$ cat src/rtl/nand_arb_pkg.sv
// Shared types and width constants for the NAND target arbiter.
// Counter widths are sized for the largest supported target count and CE timing.
package nand_arb_pkg;

  typedef enum logic [1:0] {
    IDLE    = 2'd0,
    SETUP   = 2'd1,
    ACTIVE  = 2'd2,
    RELEASE = 2'd3
  } arb_state_e;

  localparam int MAX_TARGETS = 8;
  localparam int PTR_W       = $clog2(MAX_TARGETS);
  localparam int MAX_CE_CYC  = 15;
  localparam int CE_CNT_W    = $clog2(MAX_CE_CYC + 1);

  function automatic int cnt_width(input int max_val);
    return (max_val < 2) ? 1 : $clog2(max_val + 1);
  endfunction

endpackage

$ cat src/rtl/nand_rb_tracker.sv
// Per-target RB# tracking: synchroniser, post-command tWB mask and sticky
// busy-timeout flag.
module nand_rb_tracker
  import nand_arb_pkg::*;
#(
  parameter int SYNC_STAGES = 2,
  parameter int TWB_CYC     = 10,
  parameter int TIMEOUT_W   = 20,
  parameter int TIMEOUT_CYC = 1000000
) (
  input  logic CLK,
  input  logic RST_N,
  input  logic rb_n_i,
  input  logic busy_op_i,
  input  logic err_clr_i,
  output logic ready_o,
  output logic timeout_err_o
);

  localparam int                   MASK_W    = cnt_width(TWB_CYC);
  localparam logic [MASK_W-1:0]    MASK_LOAD = MASK_W'(TWB_CYC);
  localparam logic [TIMEOUT_W-1:0] TO_LAST   = TIMEOUT_W'(TIMEOUT_CYC - 1);

  logic [SYNC_STAGES-1:0] sync_q;
  logic [MASK_W-1:0]      mask_q, mask_d;
  logic [TIMEOUT_W-1:0]   to_cnt_q, to_cnt_d;
  logic                   armed_q, armed_d;
  logic                   err_q, err_d;
  logic                   to_hit;

  assign ready_o       = sync_q[SYNC_STAGES-1] & (mask_q == '0);
  assign timeout_err_o = err_q;

  // The timeout only runs between a busy-causing op and the target reporting ready.
  always_comb begin
    mask_d   = mask_q;
    to_cnt_d = to_cnt_q;
    armed_d  = armed_q;
    to_hit   = 1'b0;
    if (busy_op_i) begin
      mask_d = MASK_LOAD;
    end else if (mask_q != '0) begin
      mask_d = mask_q - MASK_W'(1);
    end
    if (busy_op_i) begin
      armed_d  = 1'b1;
      to_cnt_d = '0;
    end else if (armed_q) begin
      if (ready_o) begin
        armed_d  = 1'b0;
        to_cnt_d = '0;
      end else if (to_cnt_q == TO_LAST) begin
        to_hit   = 1'b1;
        armed_d  = 1'b0;
        to_cnt_d = '0;
      end else begin
        to_cnt_d = to_cnt_q + TIMEOUT_W'(1);
      end
    end
    err_d = to_hit ? 1'b1 : (err_clr_i ? 1'b0 : err_q);
  end

  always_ff @(posedge CLK or negedge RST_N) begin
    if (!RST_N) begin
      sync_q   <= '1;
      mask_q   <= '0;
      to_cnt_q <= '0;
      armed_q  <= 1'b0;
      err_q    <= 1'b0;
    end else begin
      sync_q   <= {sync_q[SYNC_STAGES-2:0], rb_n_i};
      mask_q   <= mask_d;
      to_cnt_q <= to_cnt_d;
      armed_q  <= armed_d;
      err_q    <= err_d;
    end
  end

endmodule

$ cat src/rtl/nand_target_arbiter.sv
// Round-robin arbiter sharing one NAND bus among NUM_TARGETS chip enables,
// with CE setup/hold sequencing and per-target ready tracking.
module nand_target_arbiter
  import nand_arb_pkg::*;
#(
  parameter int NUM_TARGETS = 4,
  parameter int SYNC_STAGES = 2,
  parameter int CE_SETUP    = 2,
  parameter int CE_HOLD     = 2,
  parameter int TWB_CYC     = 10,
  parameter int TIMEOUT_W   = 20,
  parameter int TIMEOUT_CYC = 1000000
) (
  input  logic                   CLK,
  input  logic                   RST_N,
  input  logic [NUM_TARGETS-1:0] rb_n_in,
  input  logic [NUM_TARGETS-1:0] req_valid,
  input  logic                   op_done,
  input  logic                   op_expect_busy,
  input  logic [NUM_TARGETS-1:0] err_clr,
  output logic [NUM_TARGETS-1:0] cen,
  output logic [NUM_TARGETS-1:0] grant,
  output logic                   bus_busy,
  output logic [NUM_TARGETS-1:0] target_ready,
  output logic [NUM_TARGETS-1:0] timeout_err
);

  arb_state_e             state_q, state_d;
  logic [PTR_W-1:0]       sel_q, sel_d;
  logic [PTR_W-1:0]       ptr_q, ptr_d;
  logic [CE_CNT_W-1:0]    ce_cnt_q, ce_cnt_d;
  logic [NUM_TARGETS-1:0] cen_q, cen_d;
  logic [NUM_TARGETS-1:0] grant_q, grant_d;
  logic                   busy_q, busy_d;
  logic [NUM_TARGETS-1:0] eligible;
  logic [NUM_TARGETS-1:0] busy_op;
  logic                   rr_hit;
  logic [PTR_W-1:0]       rr_idx;

  assign busy_op  = (op_done && op_expect_busy && state_q == ACTIVE) ? grant_q : '0;
  assign eligible = req_valid & target_ready & ~timeout_err;

  for (genvar t = 0; t < NUM_TARGETS; t++) begin : g_trk
    nand_rb_tracker #(
      .SYNC_STAGES(SYNC_STAGES),
      .TWB_CYC    (TWB_CYC),
      .TIMEOUT_W  (TIMEOUT_W),
      .TIMEOUT_CYC(TIMEOUT_CYC)
    ) u_trk (
      .CLK          (CLK),
      .RST_N        (RST_N),
      .rb_n_i       (rb_n_in[t]),
      .busy_op_i    (busy_op[t]),
      .err_clr_i    (err_clr[t]),
      .ready_o      (target_ready[t]),
      .timeout_err_o(timeout_err[t])
    );
  end

  // Offsets are scanned from the far end so the nearest eligible target after the pointer wins.
  always_comb begin
    int idx;
    rr_hit = 1'b0;
    rr_idx = ptr_q;
    for (int i = NUM_TARGETS - 1; i >= 0; i--) begin
      idx = int'(ptr_q) + i;
      if (idx >= NUM_TARGETS) idx = idx - NUM_TARGETS;
      for (int t = 0; t < NUM_TARGETS; t++) begin
        if (t == idx && eligible[t]) begin
          rr_hit = 1'b1;
          rr_idx = PTR_W'(t);
        end
      end
    end
  end

  always_comb begin
    state_d  = state_q;
    sel_d    = sel_q;
    ptr_d    = ptr_q;
    ce_cnt_d = ce_cnt_q;
    case (state_q)
      IDLE: begin
        if (rr_hit) begin
          sel_d = rr_idx;
          if (CE_SETUP == 0) begin
            state_d = ACTIVE;
          end else begin
            state_d  = SETUP;
            ce_cnt_d = CE_CNT_W'(CE_SETUP - 1);
          end
        end
      end
      SETUP: begin
        if (ce_cnt_q == '0) state_d = ACTIVE;
        else ce_cnt_d = ce_cnt_q - CE_CNT_W'(1);
      end
      ACTIVE: begin
        if (op_done) begin
          ptr_d = (sel_q == PTR_W'(NUM_TARGETS - 1)) ? '0 : sel_q + PTR_W'(1);
          if (CE_HOLD == 0) begin
            state_d = IDLE;
          end else begin
            state_d  = RELEASE;
            ce_cnt_d = CE_CNT_W'(CE_HOLD - 1);
          end
        end
      end
      RELEASE: begin
        if (ce_cnt_q == '0) state_d = IDLE;
        else ce_cnt_d = ce_cnt_q - CE_CNT_W'(1);
      end
      default: state_d = IDLE;
    endcase
  end

  // Outputs are decoded from the next state so the pins are registered.
  always_comb begin
    cen_d   = '1;
    grant_d = '0;
    busy_d  = (state_d != IDLE);
    for (int t = 0; t < NUM_TARGETS; t++) begin
      if (sel_d == PTR_W'(t)) begin
        if (state_d == SETUP || state_d == ACTIVE) cen_d[t] = 1'b0;
        if (state_d == ACTIVE) grant_d[t] = 1'b1;
      end
    end
  end

  always_ff @(posedge CLK or negedge RST_N) begin
    if (!RST_N) begin
      state_q  <= IDLE;
      sel_q    <= '0;
      ptr_q    <= '0;
      ce_cnt_q <= '0;
      cen_q    <= '1;
      grant_q  <= '0;
      busy_q   <= 1'b0;
    end else begin
      state_q  <= state_d;
      sel_q    <= sel_d;
      ptr_q    <= ptr_d;
      ce_cnt_q <= ce_cnt_d;
      cen_q    <= cen_d;
      grant_q  <= grant_d;
      busy_q   <= busy_d;
    end
  end

  assign cen      = cen_q;
  assign grant    = grant_q;
  assign bus_busy = busy_q;

endmodule

$ cat config.mk
export PLATFORM = ihp-sg13g2
export DESIGN_NAME = nand_target_arbiter
export DESIGN_NICKNAME = d
export VERILOG_FILES = /design/src/rtl/nand_arb_pkg.sv /design/src/rtl/nand_rb_tracker.sv /design/src/rtl/nand_target_arbiter.sv
export SDC_FILE = /design/constraint.sdc
export NUM_CORES = 1
export LEC_CHECK = 0
export BUFFER_PORTS_ARGS = -buffer_cell sg13g2_buf_4
export CAP_MARGIN = 20
export CORE_MARGIN = 20
export CORE_UTILIZATION = 24
export DETAILED_ROUTE_END_ITERATION = 8
export GPL_TIMING_DRIVEN = 0
export PLACE_DENSITY_LB_ADDON = 0.3
export SLEW_MARGIN = 25
export SYNTH_ARGS = -nofsm -noshare
export SYNTH_HDL_FRONTEND = slang
export SYNTH_HIERARCHICAL = 1
export SYNTH_SLANG_ARGS = --single-unit
$ cat constraint.sdc
create_clock -name CLK -period 1.9 [get_ports CLK]
set_clock_uncertainty 0.1 [all_clocks]
set_input_delay 0.19 -clock CLK [delete_from_list [all_inputs] [get_ports CLK]]
set_output_delay 0.19 -clock CLK [all_outputs]
set_load 0.02 [all_outputs]
$ cat ihp-sg13g2_excerpts/config.mk
# From ihp-sg13g2/config.mk (excerpt)
# A value set with ?= is a default, which the design's own settings replace.
export DONT_USE_CELLS += \
sg13g2_lgcp_1 \
sg13g2_sighold \
sg13g2_slgcp_1 \
sg13g2_dfrbp_2
export CORE_MARGIN ?= 17.5
export PLACE_DENSITY ?= 0.65
export MIN_ROUTING_LAYER    ?= Metal2
export MAX_ROUTING_LAYER    ?= Metal5
$ cat ihp-sg13g2_excerpts/tech.lef
# From ihp-sg13g2/lef/sg13g2_tech.lef (excerpt)
LAYER Metal2
  TYPE ROUTING ;
  DIRECTION VERTICAL ;
  PITCH 0.48 ;
  WIDTH 0.20 ;
END Metal2
LAYER Metal3
  TYPE ROUTING ;
  DIRECTION HORIZONTAL ;
  PITCH 0.42 ;
  WIDTH 0.20 ;
END Metal3
LAYER Metal4
  TYPE ROUTING ;
  DIRECTION VERTICAL ;
  PITCH 0.48 ;
  WIDTH 0.20 ;
END Metal4
LAYER Metal5
  TYPE ROUTING ;
  DIRECTION HORIZONTAL ;
  PITCH 0.42 ;
  WIDTH 0.20 ;
END Metal5
# From ihp-sg13g2/lef/sg13g2_stdcell.lef (excerpt)
SITE CoreSite
  CLASS CORE ;
  SIZE 0.48 BY 3.78 ;
END CoreSite
$ cat ihp-sg13g2_excerpts/setRC.tcl
# From ihp-sg13g2/setRC.tcl (excerpt)
# kohm/um and pF/um, for estimates until the routed wires are extracted.
set_layer_rc -layer Metal2 -resistance 2.53519E-03 -capacitance 1.69121E-04
set_layer_rc -layer Metal3 -resistance 1.54329E-03 -capacitance 1.82832E-04
set_layer_rc -layer Metal4 -resistance 6.31424E-04 -capacitance 1.66454E-04
set_layer_rc -layer Metal5 -resistance 6.84051E-04 -capacitance 8.57431E-05
set_wire_rc -signal -resistance 2.07259E-03 -capacitance 1.73072E-04
set_wire_rc -clock -resistance 2.48603E-03 -capacitance 1.44812E-04
$ cat ihp-sg13g2_excerpts/cells.lib
/* Excerpt of the cell library that the flow read, with its values unchanged. Cells: for some kinds
   of gate, the type with the most instances after synthesis (run 1). It also covers part of the
   worst setup path after synthesis (run 1). Some of that path's arcs have their delay table, with
   only the index points near the path's slews and loads. Of an arc's conditions, only those that
   set its delay on the path are kept. The other tables are samples, cut to their first index
   points. Other cells, attributes and tables are omitted. */
/* ihp-sg13g2/lib/sg13g2_stdcell_typ_1p20V_25C.lib */
library (sg13g2_stdcell_typ_1p20V_25C) {
  delay_model : table_lookup;
  capacitive_load_unit (1,pf);
  leakage_power_unit : "1pW";
  time_unit : "1ns";
  voltage_unit : "1V";
  input_threshold_pct_fall : 50;
  input_threshold_pct_rise : 50;
  nom_temperature : 25;
  nom_voltage : 1.2;
  output_threshold_pct_fall : 50;
  output_threshold_pct_rise : 50;
  slew_lower_threshold_pct_fall : 20;
  slew_lower_threshold_pct_rise : 20;
  slew_upper_threshold_pct_fall : 80;
  slew_upper_threshold_pct_rise : 80;
  operating_conditions (sg13g2_stdcell_typ_1p20V_25C) {
    process : 1;
    temperature : 25;
    voltage : 1.2;
  }
  power_lut_template (POWER_7x7ds1) {
    variable_1 : input_transition_time;
    variable_2 : total_output_net_capacitance;
  }
  lu_table_template (TIMING_DELAY_7x7ds1) {
    variable_1 : input_net_transition;
    variable_2 : total_output_net_capacitance;
  }
  power_lut_template (passive_POWER_7x1ds1) {
    variable_1 : input_transition_time;
  }
  cell (sg13g2_a21o_1) {
    area : 12.7008;
    pin (X) {
      direction : "output";
      function : "((A1*A2)+B1)";
      timing () {
        related_pin : "A2";
        timing_sense : positive_unate;
        timing_type : combinational;
        when : "!B1";
        cell_fall (TIMING_DELAY_7x7ds1) {
          index_1 ("0.174, 0.3294");
          index_2 ("0.001, 0.0234");
          values ( \
            "0.153553, 0.220067", \
            "0.18601, 0.25557" \
          );
        }
      }
    }
    pin (A1) {
      direction : "input";
      capacitance : 0.00271758;
    }
    pin (A2) {
      direction : "input";
      capacitance : 0.00280734;
    }
    pin (B1) {
      direction : "input";
      capacitance : 0.00263163;
    }
  }
  cell (sg13g2_buf_2) {
    area : 9.072;
    pin (X) {
      direction : "output";
      function : "A";
      timing () {
        related_pin : "A";
        timing_sense : positive_unate;
        timing_type : combinational;
        cell_fall (TIMING_DELAY_7x7ds1) {
          index_1 ("0.0186, 0.0966");
          index_2 ("0.001, 0.0468");
          values ( \
            "0.0610477, 0.122568", \
            "0.0973287, 0.160149" \
          );
        }
      }
    }
    pin (A) {
      direction : "input";
      capacitance : 0.00261926;
    }
  }
  cell (sg13g2_dfrbpq_1) {
    area : 48.9888;
    cell_leakage_power : 510.516;
    pin (Q) {
      direction : "output";
      function : "IQ";
      timing () {
        related_pin : "CLK";
        timing_sense : non_unate;
        timing_type : rising_edge;
        cell_fall (TIMING_DELAY_7x7ds1) {
          index_1 ("0.0186, 0.0966");
          index_2 ("0.001, 0.0234");
          values ( \
            "0.154285, 0.209118", \
            "0.191894, 0.246853" \
          );
        }
      }
    }
    pin (CLK) {
      direction : "input";
      capacitance : 0.00276968;
      internal_power () {
        rise_power (passive_POWER_7x1ds1) {
          index_1 ("0.0186, 0.0966");
          values ( \
            "0.0110468, 0.0106605" \
          );
        }
      }
    }
    pin (D) {
      direction : "input";
      capacitance : 0.00141962;
    }
    pin (RESET_B) {
      direction : "input";
      capacitance : 0.00508666;
    }
    ff (IQ,IQN) {
      clear : "RESET_B'";
      clocked_on : "CLK";
      next_state : "D";
    }
  }
  cell (sg13g2_nand2_1) {
    area : 7.2576;
    cell_leakage_power : 81.2456;
    pin (Y) {
      direction : "output";
      function : "!(A*B)";
    }
    pin (A) {
      direction : "input";
      capacitance : 0.00288593;
    }
    pin (B) {
      direction : "input";
      capacitance : 0.00297812;
    }
  }
  cell (sg13g2_nor2_1) {
    area : 7.2576;
    cell_leakage_power : 82.9235;
    pin (Y) {
      direction : "output";
      function : "!(A+B)";
      timing () {
        related_pin : "A";
        timing_sense : negative_unate;
        timing_type : combinational;
        cell_rise (TIMING_DELAY_7x7ds1) {
          index_1 ("0.0186, 0.0966");
          index_2 ("0.0234, 0.039, 0.0648");
          values ( \
            "0.172917, 0.262696, 0.410879", \
            "0.20404, 0.294121, 0.442904" \
          );
        }
      }
    }
    pin (A) {
      direction : "input";
      capacitance : 0.00304068;
    }
    pin (B) {
      direction : "input";
      capacitance : 0.00291906;
    }
  }
  cell (sg13g2_o21ai_1) {
    area : 9.072;
    cell_leakage_power : 126.64;
    pin (Y) {
      direction : "output";
      function : "!((A1+A2)*B1)";
      internal_power () {
        related_pin : "B1";
        rise_power (POWER_7x7ds1) {
          index_1 ("0.0186, 0.0966");
          index_2 ("0.001, 0.0234");
          values ( \
            "0.00172614, 0.00224959", \
            "0.00156982, 0.00200902" \
          );
        }
      }
    }
    pin (A1) {
      direction : "input";
      capacitance : 0.00337155;
    }
    pin (A2) {
      direction : "input";
      capacitance : 0.0033406;
    }
    pin (B1) {
      direction : "input";
      capacitance : 0.00320963;
    }
  }
  cell (sg13g2_or2_1) {
    area : 9.072;
    pin (X) {
      direction : "output";
      function : "(A+B)";
      timing () {
        related_pin : "B";
        timing_sense : positive_unate;
        timing_type : combinational;
        cell_fall (TIMING_DELAY_7x7ds1) {
          index_1 ("0.0966, 0.174, 0.3294");
          index_2 ("0.001, 0.0234");
          values ( \
            "0.117977, 0.183621", \
            "0.140645, 0.207804", \
            "0.173712, 0.24389" \
          );
        }
      }
    }
    pin (A) {
      direction : "input";
      capacitance : 0.00246875;
    }
    pin (B) {
      direction : "input";
      capacitance : 0.00229712;
    }
  }
}
After elaboration in Yosys (flattened, before gate mapping)
Cells that the tools add are included.
{"block": "word_totals", "register_bits": 133, "in_bits": 16, "output_inout_bits": 17, "word_cells": 256}
{"block": "classes", "n_addsub": 17, "n_reduce_logical": 50, "magnitude_cmp": 4, "muxes": 123, "n_eq_ne": 28, "n_bitwise": 7}
{"operator": "20-bit two-way mux", "count": 16}
{"operator": "3-bit by 32-bit == test with 1-bit output (first input constant)", "count": 8}
{"operator": "2-bit by 32-bit == test with 1-bit output (first input constant)", "count": 4}
{"operator": "32-bit zero test", "count": 4}
{"operator": "32-bit two-way mux", "count": 4}
{"operator": "20-bit by 1-bit adder with 20-bit output (second input constant)", "count": 4}
{"operator": "20-bit == test (second input constant)", "count": 4}
{"operator": "1-bit two-way mux", "count": 66}
{"operator": "3-bit two-way mux", "count": 19}
{"operator": "4-bit two-way mux", "count": 12}
{"operator": "2-bit nonzero test", "count": 13}
{"operator": "4-bit zero test", "count": 5}
{"operator": "4-bit by 1-bit subtractor with 4-bit output (second input constant)", "count": 5}
{"operator": "1-bit logical AND", "count": 18}
{"operator": "4-bit nonzero test", "count": 4}
{"operator": "4-bit by 3-bit subtractor with 5-bit output (second input constant)", "count": 3}
{"operator": "4-bit by 3-bit >= comparator with 1-bit output (second input constant)", "count": 3}
{"operator": "4-bit one-hot mux with 3 select lines", "count": 1}
{"operator": "3-bit by 2-bit == test with 1-bit output (second input constant)", "count": 3}
{"operator": "3-bit by 2-bit adder with 4-bit output (second input constant)", "count": 2}
{"operator": "4-bit bitwise AND", "count": 2}
{"operator": "2-bit two-way mux", "count": 4}
{"operator": "2-bit one-hot mux with 4 select lines", "count": 1}
{"operator": "2-bit == test (second input constant)", "count": 3}
{"operator": "15 further kinds", "count": 21}

Longest topological paths before layout
Gate-level depths: netlist (run 1).
{"block": "depth", "word_depth": 27, "depth_mapped": 11, "ltp_nobuf": 9}

Cells and area by module
The synthesis (run 1) kept the hierarchy.
{"mod": "nand_rb_tracker", "instances": 4, "seq_area_each_um2": 1371.7, "cells_per_inst": 169, "area_per_inst_um2": 2690.7}
{"mod": "nand_target_arbiter", "instances": 1, "seq_area_each_um2": 1028.8, "cells_per_inst": 149, "area_per_inst_um2": 2224.2}

Worst setup path after synthesis (run 1)
No wires, ideal clock.
{"block": "synth_timing", "path_type": "register to register", "start": "register g_trk[0].u_trk.mask_q[1]", "end": "register cen_q[2] (netlist: cen[2])", "arrival_ns": 1.464, "setup_slack_ns": 0.208, "path_stages_with_launch": 10, "synth_period_minus_slack_ns": 1.692, "required_time_ns": 1.672, "n_path_buf": 1, "setup_time_ns": 0.128, "path_cell_list": "dfrbpq_1 -> or2_1 -> buf_2 -> nor2_1 -> nand3b_1 -> a21o_1 -> a22oi_1 -> o21ai_1 -> or2_1 -> a22oi_1"}
{"block": "synth_via", "elab_chain_len": 27, "elab_cells_between_ends": 50, "cone_classes": "eq/ne (3); mux (38); bitwise (3); reduce/logical (6)"}
{"item": "start, declared", "line": "nand_rb_tracker.sv:25", "rtl": "logic [MASK_W-1:0] mask_q, mask_d;"}
{"item": "start signal, assigned", "line": "nand_rb_tracker.sv:72", "rtl": "mask_q <= mask_d;"}
{"item": "4-bit zero test *", "line": "nand_rb_tracker.sv:31", "rtl": "assign ready_o = sync_q[SYNC_STAGES-1] & (mask_q == '0);"}
{"item": "1-bit bitwise AND *", "line": "nand_rb_tracker.sv:31"}
{"item": "via target_ready[0]", "line": "nand_target_arbiter.sv:24", "rtl": "output logic [NUM_TARGETS-1:0] target_ready,"}
{"item": "4-bit bitwise AND * (2 in series)", "line": "nand_target_arbiter.sv:41", "rtl": "assign eligible = req_valid & target_ready & ~timeout_err;"}
{"item": "1-bit logical AND", "line": "nand_target_arbiter.sv:69", "rtl": "if (t == idx && eligible[t]) begin"}
{"item": "1-bit two-way mux (16 in series)", "line": "nand_target_arbiter.sv:69"}
{"item": "2-bit two-way mux", "line": "nand_target_arbiter.sv:84", "rtl": "if (rr_hit) begin"}
{"item": "2-bit one-hot mux with 4 select lines", "line": "nand_target_arbiter.sv:82", "rtl": "case (state_q)"}
{"item": "2-bit by 1-bit == test with 1-bit output / 2-bit == test (equally long branches)", "line": "nand_target_arbiter.sv:124", "rtl": "if (state_d == SETUP || state_d == ACTIVE) cen_d[t] = 1'b0;"}
{"item": "1-bit logical OR", "line": "nand_target_arbiter.sv:124"}
{"item": "1-bit two-way mux", "line": "nand_target_arbiter.sv:124"}
{"item": "1-bit two-way mux *", "line": "nand_target_arbiter.sv:123", "rtl": "if (sel_d == PTR_W'(t)) begin"}
{"item": "end signal, assigned", "line": "nand_target_arbiter.sv:144", "rtl": "cen_q <= cen_d;"}
{"item": "end, declared", "line": "nand_target_arbiter.sv:32", "rtl": "logic [NUM_TARGETS-1:0] cen_q, cen_d;"}
The timed path passes the listed nets; every way through them passes the cells marked *.
A chain may end at the register's enable or synchronous reset.

Worst setup path after layout (run 1)
{"block": "layout_timing", "start": "register state_q[0]", "end": "register g_trk[2].u_trk.to_cnt_q[13]"}
{"block": "layout_via", "elab_chain_len": 4, "elab_cells_between_ends": 5, "cone_classes": "eq/ne (1); mux (2); reduce/logical (2)"}
{"item": "start, declared", "line": "nand_target_arbiter.sv:28", "rtl": "arb_state_e state_q, state_d;"}
{"item": "start signal, assigned", "line": "nand_target_arbiter.sv:140", "rtl": "state_q <= state_d;"}
{"item": "2-bit == test *", "line": "nand_target_arbiter.sv:40", "rtl": "assign busy_op = (op_done && op_expect_busy && state_q == ACTIVE) ? grant_q : '0;"}
{"item": "1-bit logical AND *", "line": "nand_target_arbiter.sv:40"}
{"item": "4-bit two-way mux *", "line": "nand_target_arbiter.sv:40"}
{"item": "via busy_op[2]", "line": "nand_target_arbiter.sv:36", "rtl": "logic [NUM_TARGETS-1:0] busy_op;"}
{"item": "20-bit two-way mux / 2-bit nonzero test (equally long branches)"}
{"item": "end signal, assigned", "line": "nand_rb_tracker.sv:73", "rtl": "to_cnt_q <= to_cnt_d;"}
{"item": "end, declared", "line": "nand_rb_tracker.sv:26", "rtl": "logic [TIMEOUT_W-1:0] to_cnt_q, to_cnt_d;"}
Marks and branches as above.

Cells and area after synthesis (run 1), for the excerpt's cell types
{"cell": "dfrbpq_1", "count": 133, "total_area_um2": 6515.5}
{"cell": "nor2_1", "count": 86, "total_area_um2": 624.2}
{"cell": "nand2_1", "count": 77, "total_area_um2": 558.8}
{"cell": "o21ai_1", "count": 71, "total_area_um2": 644.1}
{"cell": "buf_2", "count": 22, "total_area_um2": 199.6}
{"cell": "a21o_1", "count": 21, "total_area_um2": 266.7}
{"cell": "or2_1", "count": 13, "total_area_um2": 117.9}
{"cell": "types not in the excerpt (24)", "count": 402, "total_area_um2": 4060.1}
{"cell": "all cells", "count": 825, "total_area_um2": 12986.9}

Cell delays on the worst setup path before layout (run 1)
No wires, ideal clock.
{"block": "synth_launch", "path_type": "register to register", "launch_clock_arrival_ns": 0.0000}
{"cell": "dfrbpq_1", "pins": "CLK->Q", "edges": "rise->fall", "input_slew_ns": 0.0000, "load_cap_pF": 0.0086, "cell_delay_ns": 0.1638, "t_out_ns": 0.1638}
{"cell": "or2_1", "pins": "A->X", "edges": "fall->fall", "input_slew_ns": 0.0362, "load_cap_pF": 0.0026, "cell_delay_ns": 0.1039, "t_out_ns": 0.2678}
{"cell": "buf_2", "pins": "A->X", "edges": "fall->fall", "input_slew_ns": 0.0270, "load_cap_pF": 0.0186, "cell_delay_ns": 0.0887, "t_out_ns": 0.3564}
{"cell": "nor2_1", "pins": "A->Y", "edges": "fall->rise", "input_slew_ns": 0.0414, "load_cap_pF": 0.0282, "cell_delay_ns": 0.2098, "t_out_ns": 0.5663}
{"cell": "nand3b_1", "pins": "B->Y", "edges": "rise->fall", "input_slew_ns": 0.2464, "load_cap_pF": 0.0168, "cell_delay_ns": 0.2312, "t_out_ns": 0.7974}
{"cell": "a21o_1", "pins": "A2->X", "edges": "fall->fall", "input_slew_ns": 0.1849, "load_cap_pF": 0.0060, "cell_delay_ns": 0.1706, "t_out_ns": 0.9681}
{"cell": "a22oi_1", "pins": "A2->Y", "edges": "fall->rise", "input_slew_ns": 0.0384, "load_cap_pF": 0.0085, "cell_delay_ns": 0.1129, "t_out_ns": 1.0810}
{"cell": "o21ai_1", "pins": "A1->Y", "edges": "rise->fall", "input_slew_ns": 0.1107, "load_cap_pF": 0.0240, "cell_delay_ns": 0.1846, "t_out_ns": 1.2656}
{"cell": "or2_1", "pins": "B->X", "edges": "fall->fall", "input_slew_ns": 0.1600, "load_cap_pF": 0.0030, "cell_delay_ns": 0.1424, "t_out_ns": 1.4080}
{"cell": "a22oi_1", "pins": "B2->Y", "edges": "fall->rise", "input_slew_ns": 0.0318, "load_cap_pF": 0.0014, "cell_delay_ns": 0.0560, "t_out_ns": 1.4640}
{"block": "synth_capture", "arrival_ns": 1.4640, "required_time_ns": 1.6724, "setup_slack_ns": 0.2084}

==> metrics.md, run 1 <==
| Metric | Value |
|---|---|
| First-pass GRT wire length | 39.9 mm |
| NetSw | 1.85 mW |
| Core area | 52,700 sq um |
| Antenna fix cells | 0 |
| Critical Path AT | 1.94 ns |
| Largest net degree at the start of global routing | 17 |
| Seq/Total Area, Yosys | 50.2% |
| Crit-path slowest cell | buf_1 |
| RSZ-0062 raised after global routing | no |
| Nets | 1,004 |
| Placed cell count | 909 |
| CP Launch Type | register |
| Share of layout cells above drive strength 1 | 15.3% |
| Reg clk slew, reported paths | 0.03 ns |
| Hold Startpoint | op_done |
| DR WL/cell | 25.3 um |
| Initial antenna violation count | 0 |
| Drt via density | 6.29 |
| Biggest area consumer among synthesized cells | dfrbpq_1 |
| Tap cells | 0 |
| Setup ws final | 0.0974 ns |
| RePlAce Congestion | 0.460 |
| Die Height | 273 um |
| Critical path origin | state_q[0] |
| Worst VDD drop | 7460 uV |
| Effective utilization at floorplan | 24.6% |
| Post-Synthesis Cells | 825 |
| Cell family with most CP delay | buffers and inverters |
| Maxcap violations | 0 |
| Vias | 6,229 |
| GRT overflow | 0 |
| Max-slew violations | 0 |
| Wire length on Metal4 | 416 um |
| Critical path class | reg -> reg |
| Worst-Margin Slew | 0.353 ns |
| WL Metal2 | 13.6 mm |
| Residual DRC | 0 |
| HP Class | in -> reg |
| DRT antenna net count | 0 |
| Synth area leaders | dfrbpq_1 50%, o21ai_1 5.0%, nor2_1 4.8%, nand2_1 4.3%, nor3_1 3.8% |
| Avg Cell Area, Syn | 15.7 sq um |
| Fin. Hold Viols | 0 |
| Tot GR Track Use | 4.51% |
| Pint | 7.29 mW |
| # setup viols final | 0 |
| Fillers | 3,523 |
| Dpl hpwl | 18.3 mm |
| Max-slew headroom | 85.9% |
| Design area | 15,800 sq um |
| Die Area | 74,300 sq um |
| Period Utilization, post-route | 94.9% |
| Fmax | 0.555 GHz |
| Area Overhead vs Synth | 21.6% |
| Failing checks | fanout limit |
| Number of buffers and inverters on the critical path | 7 |
| CTS max path bufs | 3 |
| Sequential Power Share | 49.3% |
| Metal3 WL | 11.0 mm |
| Post-synth top area share | 50.2% |
| CP Max Fanout | 8 |
| Main synth FF type | dfrbpq_1 |
| Status | finished with violations |
| Yosys warns | 7 |
| DP Area | 13,800 sq um |
| Gate power share | 12.0% |
| Reg-to-Reg Start | state_q[0] |
| Worst path max stage delay | 0.18 ns |
| CTS Buf Count | 49 |
| Port Buffers | 32 |
| Die Width | 273 um |
| Clk root buf | buf_8 |
| I/O pin cnt | 33 |
| Unique cell type count in the Yosys netlist | 31 |
| Cells along the critical path | buf_1, buf_2, inv_2, nand3_1, buf_4, nor2_2, buf_8, and2_1, nor2_2, buf_2, buf_1, nand4_1, o21ai_1 |
| Minimum clock period | 1.80 ns |
| Max-fanout violation count | 1 |
| Pwr Density | 579 nW/um^2 |
| #FFs+latches synth | 133 |
| Row cnt | 60 |
| Cell area after synthesis | 13,000 sq um |
| Static Leakage | 2390 nW |
| 1st-pass router iterations | 4 |
| Vias in the first global route | 6,339 |
| Pre-CTS setup slack | -0.398 ns |
| Clk pwr share | 38.8% |
| Cell with the most instances after synthesis | dfrbpq_1 |
| Final wirelength | 25.0 mm |
| CP endpoint kind | register |
| Overall Power | 9.15 mW |
| TritonCTS clock tree | done |
| Clock Latency Late Sink | 0.37 ns |
| H-tree depth | 5 |
| Clock sinks | 133 |
| Switching share of power | 20.3% |
| Finished Layout Cells | 991 |
| Critical Path RT | 2.04 ns |
| DRT iter0 DRCs | 282 |
| Synth cell count leaders | 133 x dfrbpq_1, 86 x nor2_1, 77 x nand2_1, 71 x o21ai_1, 55 x nor3_1 |
| Post-synth net total | 841 |
-- registers in the layout, indices dropped and copies added (netlist names) --
name	count
bus_busy	1
ce_cnt_q	4
cen	4
g_trk.u_trk/armed_q	4
g_trk.u_trk/mask_q	16
g_trk.u_trk/sync_q	8
g_trk.u_trk/timeout_err_o	4
g_trk.u_trk/to_cnt_q	80
grant	4
ptr_q	3
sel_q	3
state_q	2
-- final timing paths --
kind                                                     to  cells past startpoint  slack [ns]
worst max-delay path            g_trk[2].u_trk/to_cnt_q[13]                     13         0.1
worst min-delay path                               ptr_q[1]                      4        0.03
worst max register to register  g_trk[2].u_trk/to_cnt_q[13]                     13         0.1
worst min register to register     g_trk[0].u_trk/sync_q[1]                      0        0.09
max in group asynchronous          g_trk[2].u_trk/mask_q[3]                      5        0.89
min in group asynchronous        g_trk[2].u_trk/to_cnt_q[8]                      2        0.06
-- per-layer routing --
metal | global-route usage [%] | vias to the layer above | part of all wire [%]
Metal3 | 7.39 | 94 | 44
Metal4 | 0 | 0 | 1.7
Metal5 | 0 | - | 0
Metal2 | 11.0 | 2797 | 54
Metal1 | - | 3338 | -
-- area by class of cell --
type / instances / area [sq um] / share of cell area, %
plain buffers: 35 / 294 / 1.86
clock buffers: 49 / 1500 / 9.53
clock inverters: 5 / 27.2 / 0.172
inverters: 36 / 198 / 1.25
multi-input cells: 620 / 6020 / 38.1
flip-flops and latches: 133 / 6520 / 41.3
repair buffers: 113 / 1230 / 7.80
-- stage by stage --
step | TNS [ns] | util (%) | hold WS, ns
floorplan | 0 | - | 0.0836
global placement | -10.42 | 25.5 | 0.0841
detailed placement | -18.41 | 26.2 | 0.0845
CTS | 0 | 29.7 | 0.0593
global route | 0 | 30.0 | 0.0190
finish | 0 | 30.0 | 0.0264
-- power groups by stage --
| stage | clock network, mW | logic, mW | registers (mW) |
|---|---|---|---|
| global route | 3.75 | 1.23 | 4.54 |
| finish | 3.55 | 1.10 | 4.50 |
| global placement | 0 | 0.976 | 4.55 |
| detailed placement | 0 | 1.04 | 4.53 |
| floorplan | 0 | 0.664 | 4.48 |
| CTS | 3.59 | 1.08 | 4.51 |
-- logic make-up after synthesis --
| group | synth area share [%] |
|---|---|
| xor+xnor | 3.35 |
| mux | 0.140 |
| simple gates | 32.2 |
| flops | 50.2 |
| buf+inv | 3.83 |
| compound gates | 10.3 |
-- tightest hold or removal path: stages --
cell and delay [ns]:
buf_4 0.06, nand3_1 0.04, buf_4 0.10, a21oi_1 0.06
-- cell usage in the layout (no fill, tap or decap), types with 11 or more instances in the layout --
cell,netlist,routed
buf_4,0,42
nand2b_1,32,32
or2_1,13,13
buf_8,0,34
and2_1,22,19
nand2_1,77,77
nand3b_1,15,15
o21ai_1,71,71
xor2_1,18,18
a21o_1,21,21
nand4_1,40,40
buf_2,22,32
nor2b_1,11,11
inv_1,36,40
nand3_1,43,43
nor2_2,8,16
xnor2_1,12,12
nor2_1,86,78
buf_1,14,65
a22oi_1,14,14
nor3_1,55,54
buf_16,0,16
a21oi_1,29,29
dfrbpq_1,133,133
nor4_1,16,16
-- repair_timing --
action | CTS | global route
cloned | 0 | 0
setup buffers | 7 | 14
endpoints found under the setup margin | 99 | 70
gates resized for setup | 17 | 11
hold buffers | 8 | 0
hold endpoints to repair | 8 | 0
pin swaps | 4 | 7
(Power assumes the default switching activity.)
==> run 2: changes to the inputs <==
==> constraint.sdc (replaced) <==
create_clock -name CLK -period 1.9 [get_ports CLK]
set_clock_uncertainty 0.1 [all_clocks]
set_input_delay 0.38 -clock CLK [delete_from_list [all_inputs] [get_ports CLK]]
set_output_delay 0.38 -clock CLK [all_outputs]
set_load 0.02 [all_outputs]
==> run 2 against run 1 <==
The run still ends with fanout limit unresolved. Worst setup slack got worse by 0.00094 ns. Clock power about the same. Maximum frequency about the same. Design area decreased by 0.62%. Non-clock buffer count decreased by 6. Die area unchanged. Global-route usage about the same. Register-to-register slack about the same. Critical endpoint is now cen[1]. Largest power group unchanged.
==> metrics.md, run 2 (same netlist as run 1, synthesis figures left out) <==
| Metric | Value |
|---|---|
| Status | finished with violations |
| Failing checks | fanout limit |
| Vias in the first global route | 6,316 (-0.36%) |
| Top flop regs | g_trk.u_trk/to_cnt_q (80), g_trk.u_trk/mask_q (16), g_trk.u_trk/sync_q (8) |
| Maxcap violations | 0 (unchanged) |
| Die Width | 273 um (unchanged) |
| Critical Path AT | 1.94 ns (about the same) |
| Initial antenna violation count | 0 (unchanged) |
| Cell family with most CP delay | simple AND/OR/NAND/NOR gates |
| Core Util, Final | 29.8% (-0.19 points) |
| Setup TNS | 0 ns (unchanged) |
| Clock sinks | 133 (unchanged) |
| Static Leakage | 2390 nW (+0.20%) |
| Tap cells | 0 (unchanged) |
| Placed cell count | 909 (unchanged) |
| Row cnt | 60 (unchanged) |
| Share of layout cells above drive strength 1 | 15.4% (+0.093 points) |
| Critical path class | reg -> reg |
| Fillers | 3,526 (+0.085%) |
| Max-fanout violation count | 1 (unchanged) |
| DR WL/cell | 25.4 um (+0.44%) |
| Residual DRC | 0 (unchanged) |
| Area Overhead vs Synth | 20.8% |
| CTS Buf Count | 49 (unchanged) |
| Storage cell area | 6520 sq um (unchanged) |
| Dpl hpwl | 18.3 mm (unchanged) |
| TritonCTS clock tree | done |
| Design area | 15,700 sq um (-0.62%) |
| Minimum clock period | 1.80 ns (+0.000942 ns) |
| # setup viols final | 0 (unchanged) |
| I/O pin cnt | 33 (unchanged) |
| Pwr Density | 582 nW/um^2 (+0.48%) |
| Clock Latency Late Sink | 0.37 ns (about the same) |
| DRT antenna net count | 0 (unchanged) |
| GRT overflow | 0 (unchanged) |
| Fin. Hold Viols | 0 (unchanged) |
| RePlAce Congestion | 0.460 (unchanged) |
| Number of buffers and inverters on the critical path | 3 (-4) |
| RSZ-0062 raised after global routing | no |
| Most used cell, CP | buf_2 |
| Drt via density | 6.33 (+0.67%) |
| Max-slew headroom | 86.0% (+0.090 points) |
| Port Buffers | 32 (unchanged) |
| Commonest non-fill, non-tap cells in the layout | 133 x dfrbpq_1, 78 x nor2_1, 77 x nand2_1, 71 x o21ai_1, 65 x buf_1 |
| Clk root buf | buf_8 |
| Cells along the critical path | or2_1, buf_2, nor2_1, nand3b_1, buf_4, a21o_1, a221oi_1, nand3_1, buf_2, o21ai_1 |
| Wire length on Metal4 | 592 um (+42%) |
| Final wirelength | 25.0 mm (-0.17%) |
| Metal3 WL | 11.0 mm (-0.33%) |
| First-pass GRT wire length | 39.9 mm (about the same) |
| CP endpoint kind | register |
| Fmax | 0.554 GHz (about the same) |
| Register bank with the most flops | g_trk.u_trk/to_cnt_q |
| Largest register FFs | 80 (unchanged) |
| DRT iter0 DRCs | 307 (+8.9%) |
| WL Metal2 | 13.4 mm (-1.3%) |
| Critical Path RT | 2.04 ns (about the same) |
| Nets | 998 (-0.60%) |
| Die Height | 273 um (unchanged) |
| Worst-Margin Slew | 0.351 ns (-0.00226 ns) |
| Worst VDD drop | 7460 uV (about the same) |
| Finished Layout Cells | 985 (-0.61%) |
| HP Class | in -> reg |
| Commonest non-fill, non-tap cell in the layout | dfrbpq_1 |
| 1st-pass router iterations | 4 (unchanged) |
| Multi-input logic area | 6020 sq um (unchanged) |
| Overall Power | 9.13 mW (-0.15%) |
| CP Launch Type | register |
| Vias | 6,233 (+0.064%) |
| Max-slew violations | 0 (unchanged) |
| Tot GR Track Use | 4.51% (about the same) |
| Effective utilization at floorplan | 24.6% (unchanged) |
| Reg clk slew, reported paths | 0.02 ns (about the same) |
| Crit-path slowest cell | a221oi_1 |
| H-tree depth | 5 (unchanged) |
| Largest net degree at the start of global routing | 17 (unchanged) |
| CTS max path bufs | 3 (unchanged) |
| Core area | 52,700 sq um (unchanged) |
| CP Max Fanout | 6 (-2) |
| DP Area | 13,800 sq um (unchanged) |
| Period Utilization, post-route | 94.9% (about the same) |
| Worst path max stage delay | 0.27 ns (+0.09 ns) |
| Die Area | 74,300 sq um (unchanged) |
| Antenna fix cells | 0 (unchanged) |
[run 2: changes by cell type in the layout (fill, tap and decap cells not counted)]
| cell | previous run | this run |
|---|---|---|
| dlygate4sd3_1 | 8 | 2 |
[run 2: stage by stage]
| step | hold WS [ns] | setup slack (ns) |
|---|---|---|
| after floorplan | 0.0836 | 0.208 |
| after CTS | 0.00504 | 0.00467 |
| after detailed placement | 0.0845 | -0.398 |
| after global placement | 0.0841 | -0.268 |
| after global routing | 0.0127 | 0.00675 |
| final | 0.0319 | 0.0965 |
[run 2: metal layers]
layer   vias up  GRT usage (%)  share of wire (%)
Metal1     3327              -                  -
Metal3      102           7.40                 44
Metal2     2804           11.0                 54
Metal5        -              0                  0
Metal4        0              0                2.4
[run 2: layout make-up]
class,instances,share of cell area [%]
sequential,133,41.5
multi-input combinational,620,38.3
clock buffer,49,9.59
timing repair buffer,107,7.23
buffer,35,1.87
inverter,36,1.26
clock inverter,5,0.173
[run 2: path summary, 6_finish.rpt]
check / start / endpoint / slack, ns / cells past startpoint
hold / removal: rb_n_in[0] / g_trk[0].u_trk/sync_q[0] / 0.03 / 2
max in group asynchronous: RST_N / g_trk[2].u_trk/mask_q[3] / 0.70 / 5
hold reg to reg: g_trk[0].u_trk/sync_q[0] / g_trk[0].u_trk/sync_q[1] / 0.09 / 0
min in group asynchronous: RST_N / g_trk[2].u_trk/to_cnt_q[8] / 0.25 / 2
setup reg to reg: g_trk[0].u_trk/mask_q[1] / cen[1] / 0.1 / 10
setup / recovery: g_trk[0].u_trk/mask_q[1] / cen[1] / 0.1 / 10
[run 2: power breakdown]
| group | switching [mW] | internal, mW | total [mW] |
|---|---|---|---|
| combinational | 0.590 | 0.497 | 1.09 |
| sequential | 0.218 | 4.29 | 4.51 |
| clock | 1.04 | 2.50 | 3.54 |
| total | 1.85 | 7.28 | 9.13 |
[run 2: worst register-to-register path, stage by stage (launching register included)]
cell,delay (ns)
dfrbpq_1,0.19
or2_1,0.11
buf_2,0.10
nor2_1,0.19
nand3b_1,0.14
buf_4,0.11
a21o_1,0.13
a221oi_1,0.27
nand3_1,0.13
buf_2,0.11
o21ai_1,0.09
[run 2: timing repair]
action                                  4_1_cts  5_1_grt
gates resized for setup                      17       11
pin swaps                                     4        7
hold endpoints to repair                      0        2
endpoints found under the setup margin       99       70
hold buffers                                  0        2
setup buffers                                 7       14
==> run 3: changes to the inputs <==
- CTS_BUF_LIST: unset -> sg13g2_buf_4 sg13g2_buf_8
==> run 3 against run 2 <==
The flow still finishes with violations (fanout limit). Via count decreased by 0.59%. Wire length shrank 0.67%. Clock power decreased by 20%. Critical path type unchanged. Critical endpoint is now grant[0]. Highest routed layer unchanged.
==> metrics.md, run 3 (same netlist as run 1, synthesis figures left out) <==
| Metric | Value |
|---|---|
| Clk root buf | buf_8 |
| Register bank with the most flops | g_trk.u_trk/to_cnt_q |
| First-pass GRT wire length | 39.8 mm (-0.25%) |
| Reg2Reg Setup Slack | 0.15 ns (+0.05 ns) |
| Critical Path AT | 1.81 ns (-0.13 ns) |
| Area Overhead vs Synth | 17.7% |
| HP Class | reg -> reg |
| CTS Buf Count | 49 (unchanged) |
| Clock Latency Late Sink | 0.30 ns (-0.07 ns) |
| Static Leakage | 2410 nW (+0.61%) |
| Worst path max stage delay | 0.20 ns (-0.07 ns) |
| Placed cell count | 909 (unchanged) |
| Reg clk slew, reported paths | 0.03 ns (about the same) |
| Effective utilization at floorplan | 24.6% (unchanged) |
| Cells along the critical path | or2_1, buf_2, nor2_1, nand3b_1, buf_4, a21o_1, a22oi_1, o21ai_1, buf_8, and2_1, nor2_1 |
| 1st-pass router iterations | 5 (+1) |
| Largest net degree at the start of global routing | 17 (unchanged) |
| Pwr Density | 551 nW/um^2 (-5.4%) |
| Vias | 6,196 (-0.59%) |
| DR WL/cell | 25.4 um (+0.25%) |
| Die Width | 273 um (unchanged) |
| Final wirelength | 24.8 mm (-0.67%) |
| Antenna fix cells | 0 (unchanged) |
| Setup ws final | 0.149 ns (+0.0530 ns) |
| RSZ-0062 raised after global routing | no |
| Tap cells | 0 (unchanged) |
| I/O pin cnt | 33 (unchanged) |
| Die Area | 74,300 sq um (unchanged) |
| Worst VDD drop | 4280 uV (-43%) |
| Top flop regs | g_trk.u_trk/to_cnt_q (80), g_trk.u_trk/mask_q (16), g_trk.u_trk/sync_q (8) |
| Fmax | 0.571 GHz (+3.0%) |
| GRT overflow | 0 (unchanged) |
| Failing checks | fanout limit |
| Clock sinks | 133 (unchanged) |
| Residual DRC | 0 (unchanged) |
| Critical Path RT | 1.96 ns (-0.08 ns) |
| Minimum clock period | 1.75 ns (-0.0530 ns) |
| CP Max Fanout | 8 (+2) |
| Finished Layout Cells | 976 (-0.91%) |
| Maxcap violations | 0 (unchanged) |
| Pre-CTS setup slack | -0.398 ns (unchanged) |
| DRT iter0 DRCs | 288 (-6.2%) |
| # setup viols final | 0 (unchanged) |
| Hold slack | 0.0896 ns (+0.0577 ns) |
| Most used cell, CP | nor2_1 |
| Port Buffers | 32 (unchanged) |
| Nets | 989 (-0.90%) |
| RePlAce Congestion | 0.460 (unchanged) |
| Fin. Hold Viols | 0 (unchanged) |
| Commonest non-fill, non-tap cells in the layout | 133 x dfrbpq_1, 78 x nor2_1, 77 x nand2_1, 71 x o21ai_1, 55 x nor3_1 |
| Max-slew violations | 0 (unchanged) |
| Largest register FFs | 80 (unchanged) |
| CP Launch Type | register |
| Row cnt | 60 (unchanged) |
| CP endpoint kind | register |
| Critical path class | reg -> reg |
| Worst-Margin Slew | 0.351 ns (-0.000158 ns) |
| Initial antenna violation count | 0 (unchanged) |
| Vias in the first global route | 6,316 (unchanged) |
| Crit-path slowest cell | nor2_1 |
| Drt via density | 6.35 (+0.32%) |
| DRT antenna net count | 0 (unchanged) |
| Dpl hpwl | 18.3 mm (unchanged) |
| Share of layout cells above drive strength 1 | 16.0% (+0.55 points) |
| Overall Power | 8.42 mW (-7.8%) |
| Tot GR Track Use | 4.49% (-0.023 points) |
| Hold_buf cts | 0 (unchanged) |
| Core Util, Final | 29.0% (-0.77 points) |
| H-tree depth | 5 (unchanged) |
| TritonCTS clock tree | done |
| Max-slew headroom | 86.0% (about the same) |
| Core area | 52,700 sq um (unchanged) |
| Commonest non-fill, non-tap cell in the layout | dfrbpq_1 |
| Status | finished with violations |
| CTS max path bufs | 3 (unchanged) |
| Die Height | 273 um (unchanged) |
| Period Utilization, post-route | 92.1% (-2.8 points) |
| Max-fanout violation count | 1 (unchanged) |
[run 3: cell types whose count changed in the layout (fill, tap and decap cells not counted), sizes merged]
cell / previous run / this run
dlygate4sd3: 2 / 0
buf: 189 / 182
[run 3: timing repair]
| item | 4_1_cts | 5_1_grt |
|---|---|---|
| setup buffers | 7 | 6 |
| endpoints found under the setup margin | 98 | 62 |
| gates resized for setup | 15 | 20 |
| pin swaps | 4 | 7 |
[run 3: metal layers]
layer   vias to the layer above  GRT usage, %  wire length, um
Metal5                        -             0                0
Metal2                     2778          10.9            13300
Metal3                      119          7.33            10900
Metal1                     3299             -                -
Metal4                        0        0.0233              604
[run 3: area by class of cell]
cell class	count	area, sq um
Fill cell	3551	37400
Sequential cell	133	6520
Multi-Input combinational cell	620	6010
Clock buffer	49	1160
Timing Repair Buffer	97	1070
Buffer	36	303
Inverter	36	198
Clock inverter	5	27.2
[run 3: through the flow]
step / setup TNS [ns] / cell area [sq um]
2_1_floorplan: 0 / 13000
6_report: 0 / 15300
3_3_place_gp: -10.42 / 13500
4_1_cts: 0 / 15100
5_1_grt: 0 / 15300
3_5_place_dp: -18.41 / 13800
[run 3: where the power goes]
part | switching [mW] | internal [mW]
clock | 0.925 | 1.89
combinational | 0.588 | 0.504
sequential | 0.219 | 4.29
[run 3: critical path, delay by kind of cell (launching register included)]
family          cells  cell delay (ns)
buf+inv             3             0.31
flops               1             0.19
compound gates      3             0.38
simple gates        5             0.63
[run 3: path summary, 6_finish.rpt]
path / startpoint / end / cells after the start
setup / recovery: g_trk[0].u_trk/mask_q[1] / grant[0] / 11
hold / removal: g_trk[0].u_trk/sync_q[0] / g_trk[0].u_trk/sync_q[1] / 0
setup reg to reg: g_trk[0].u_trk/mask_q[1] / grant[0] / 11
hold reg to reg: g_trk[0].u_trk/sync_q[0] / g_trk[0].u_trk/sync_q[1] / 0
max in group asynchronous: RST_N / g_trk[2].u_trk/mask_q[3] / 5
min in group asynchronous: RST_N / g_trk[2].u_trk/to_cnt_q[8] / 2
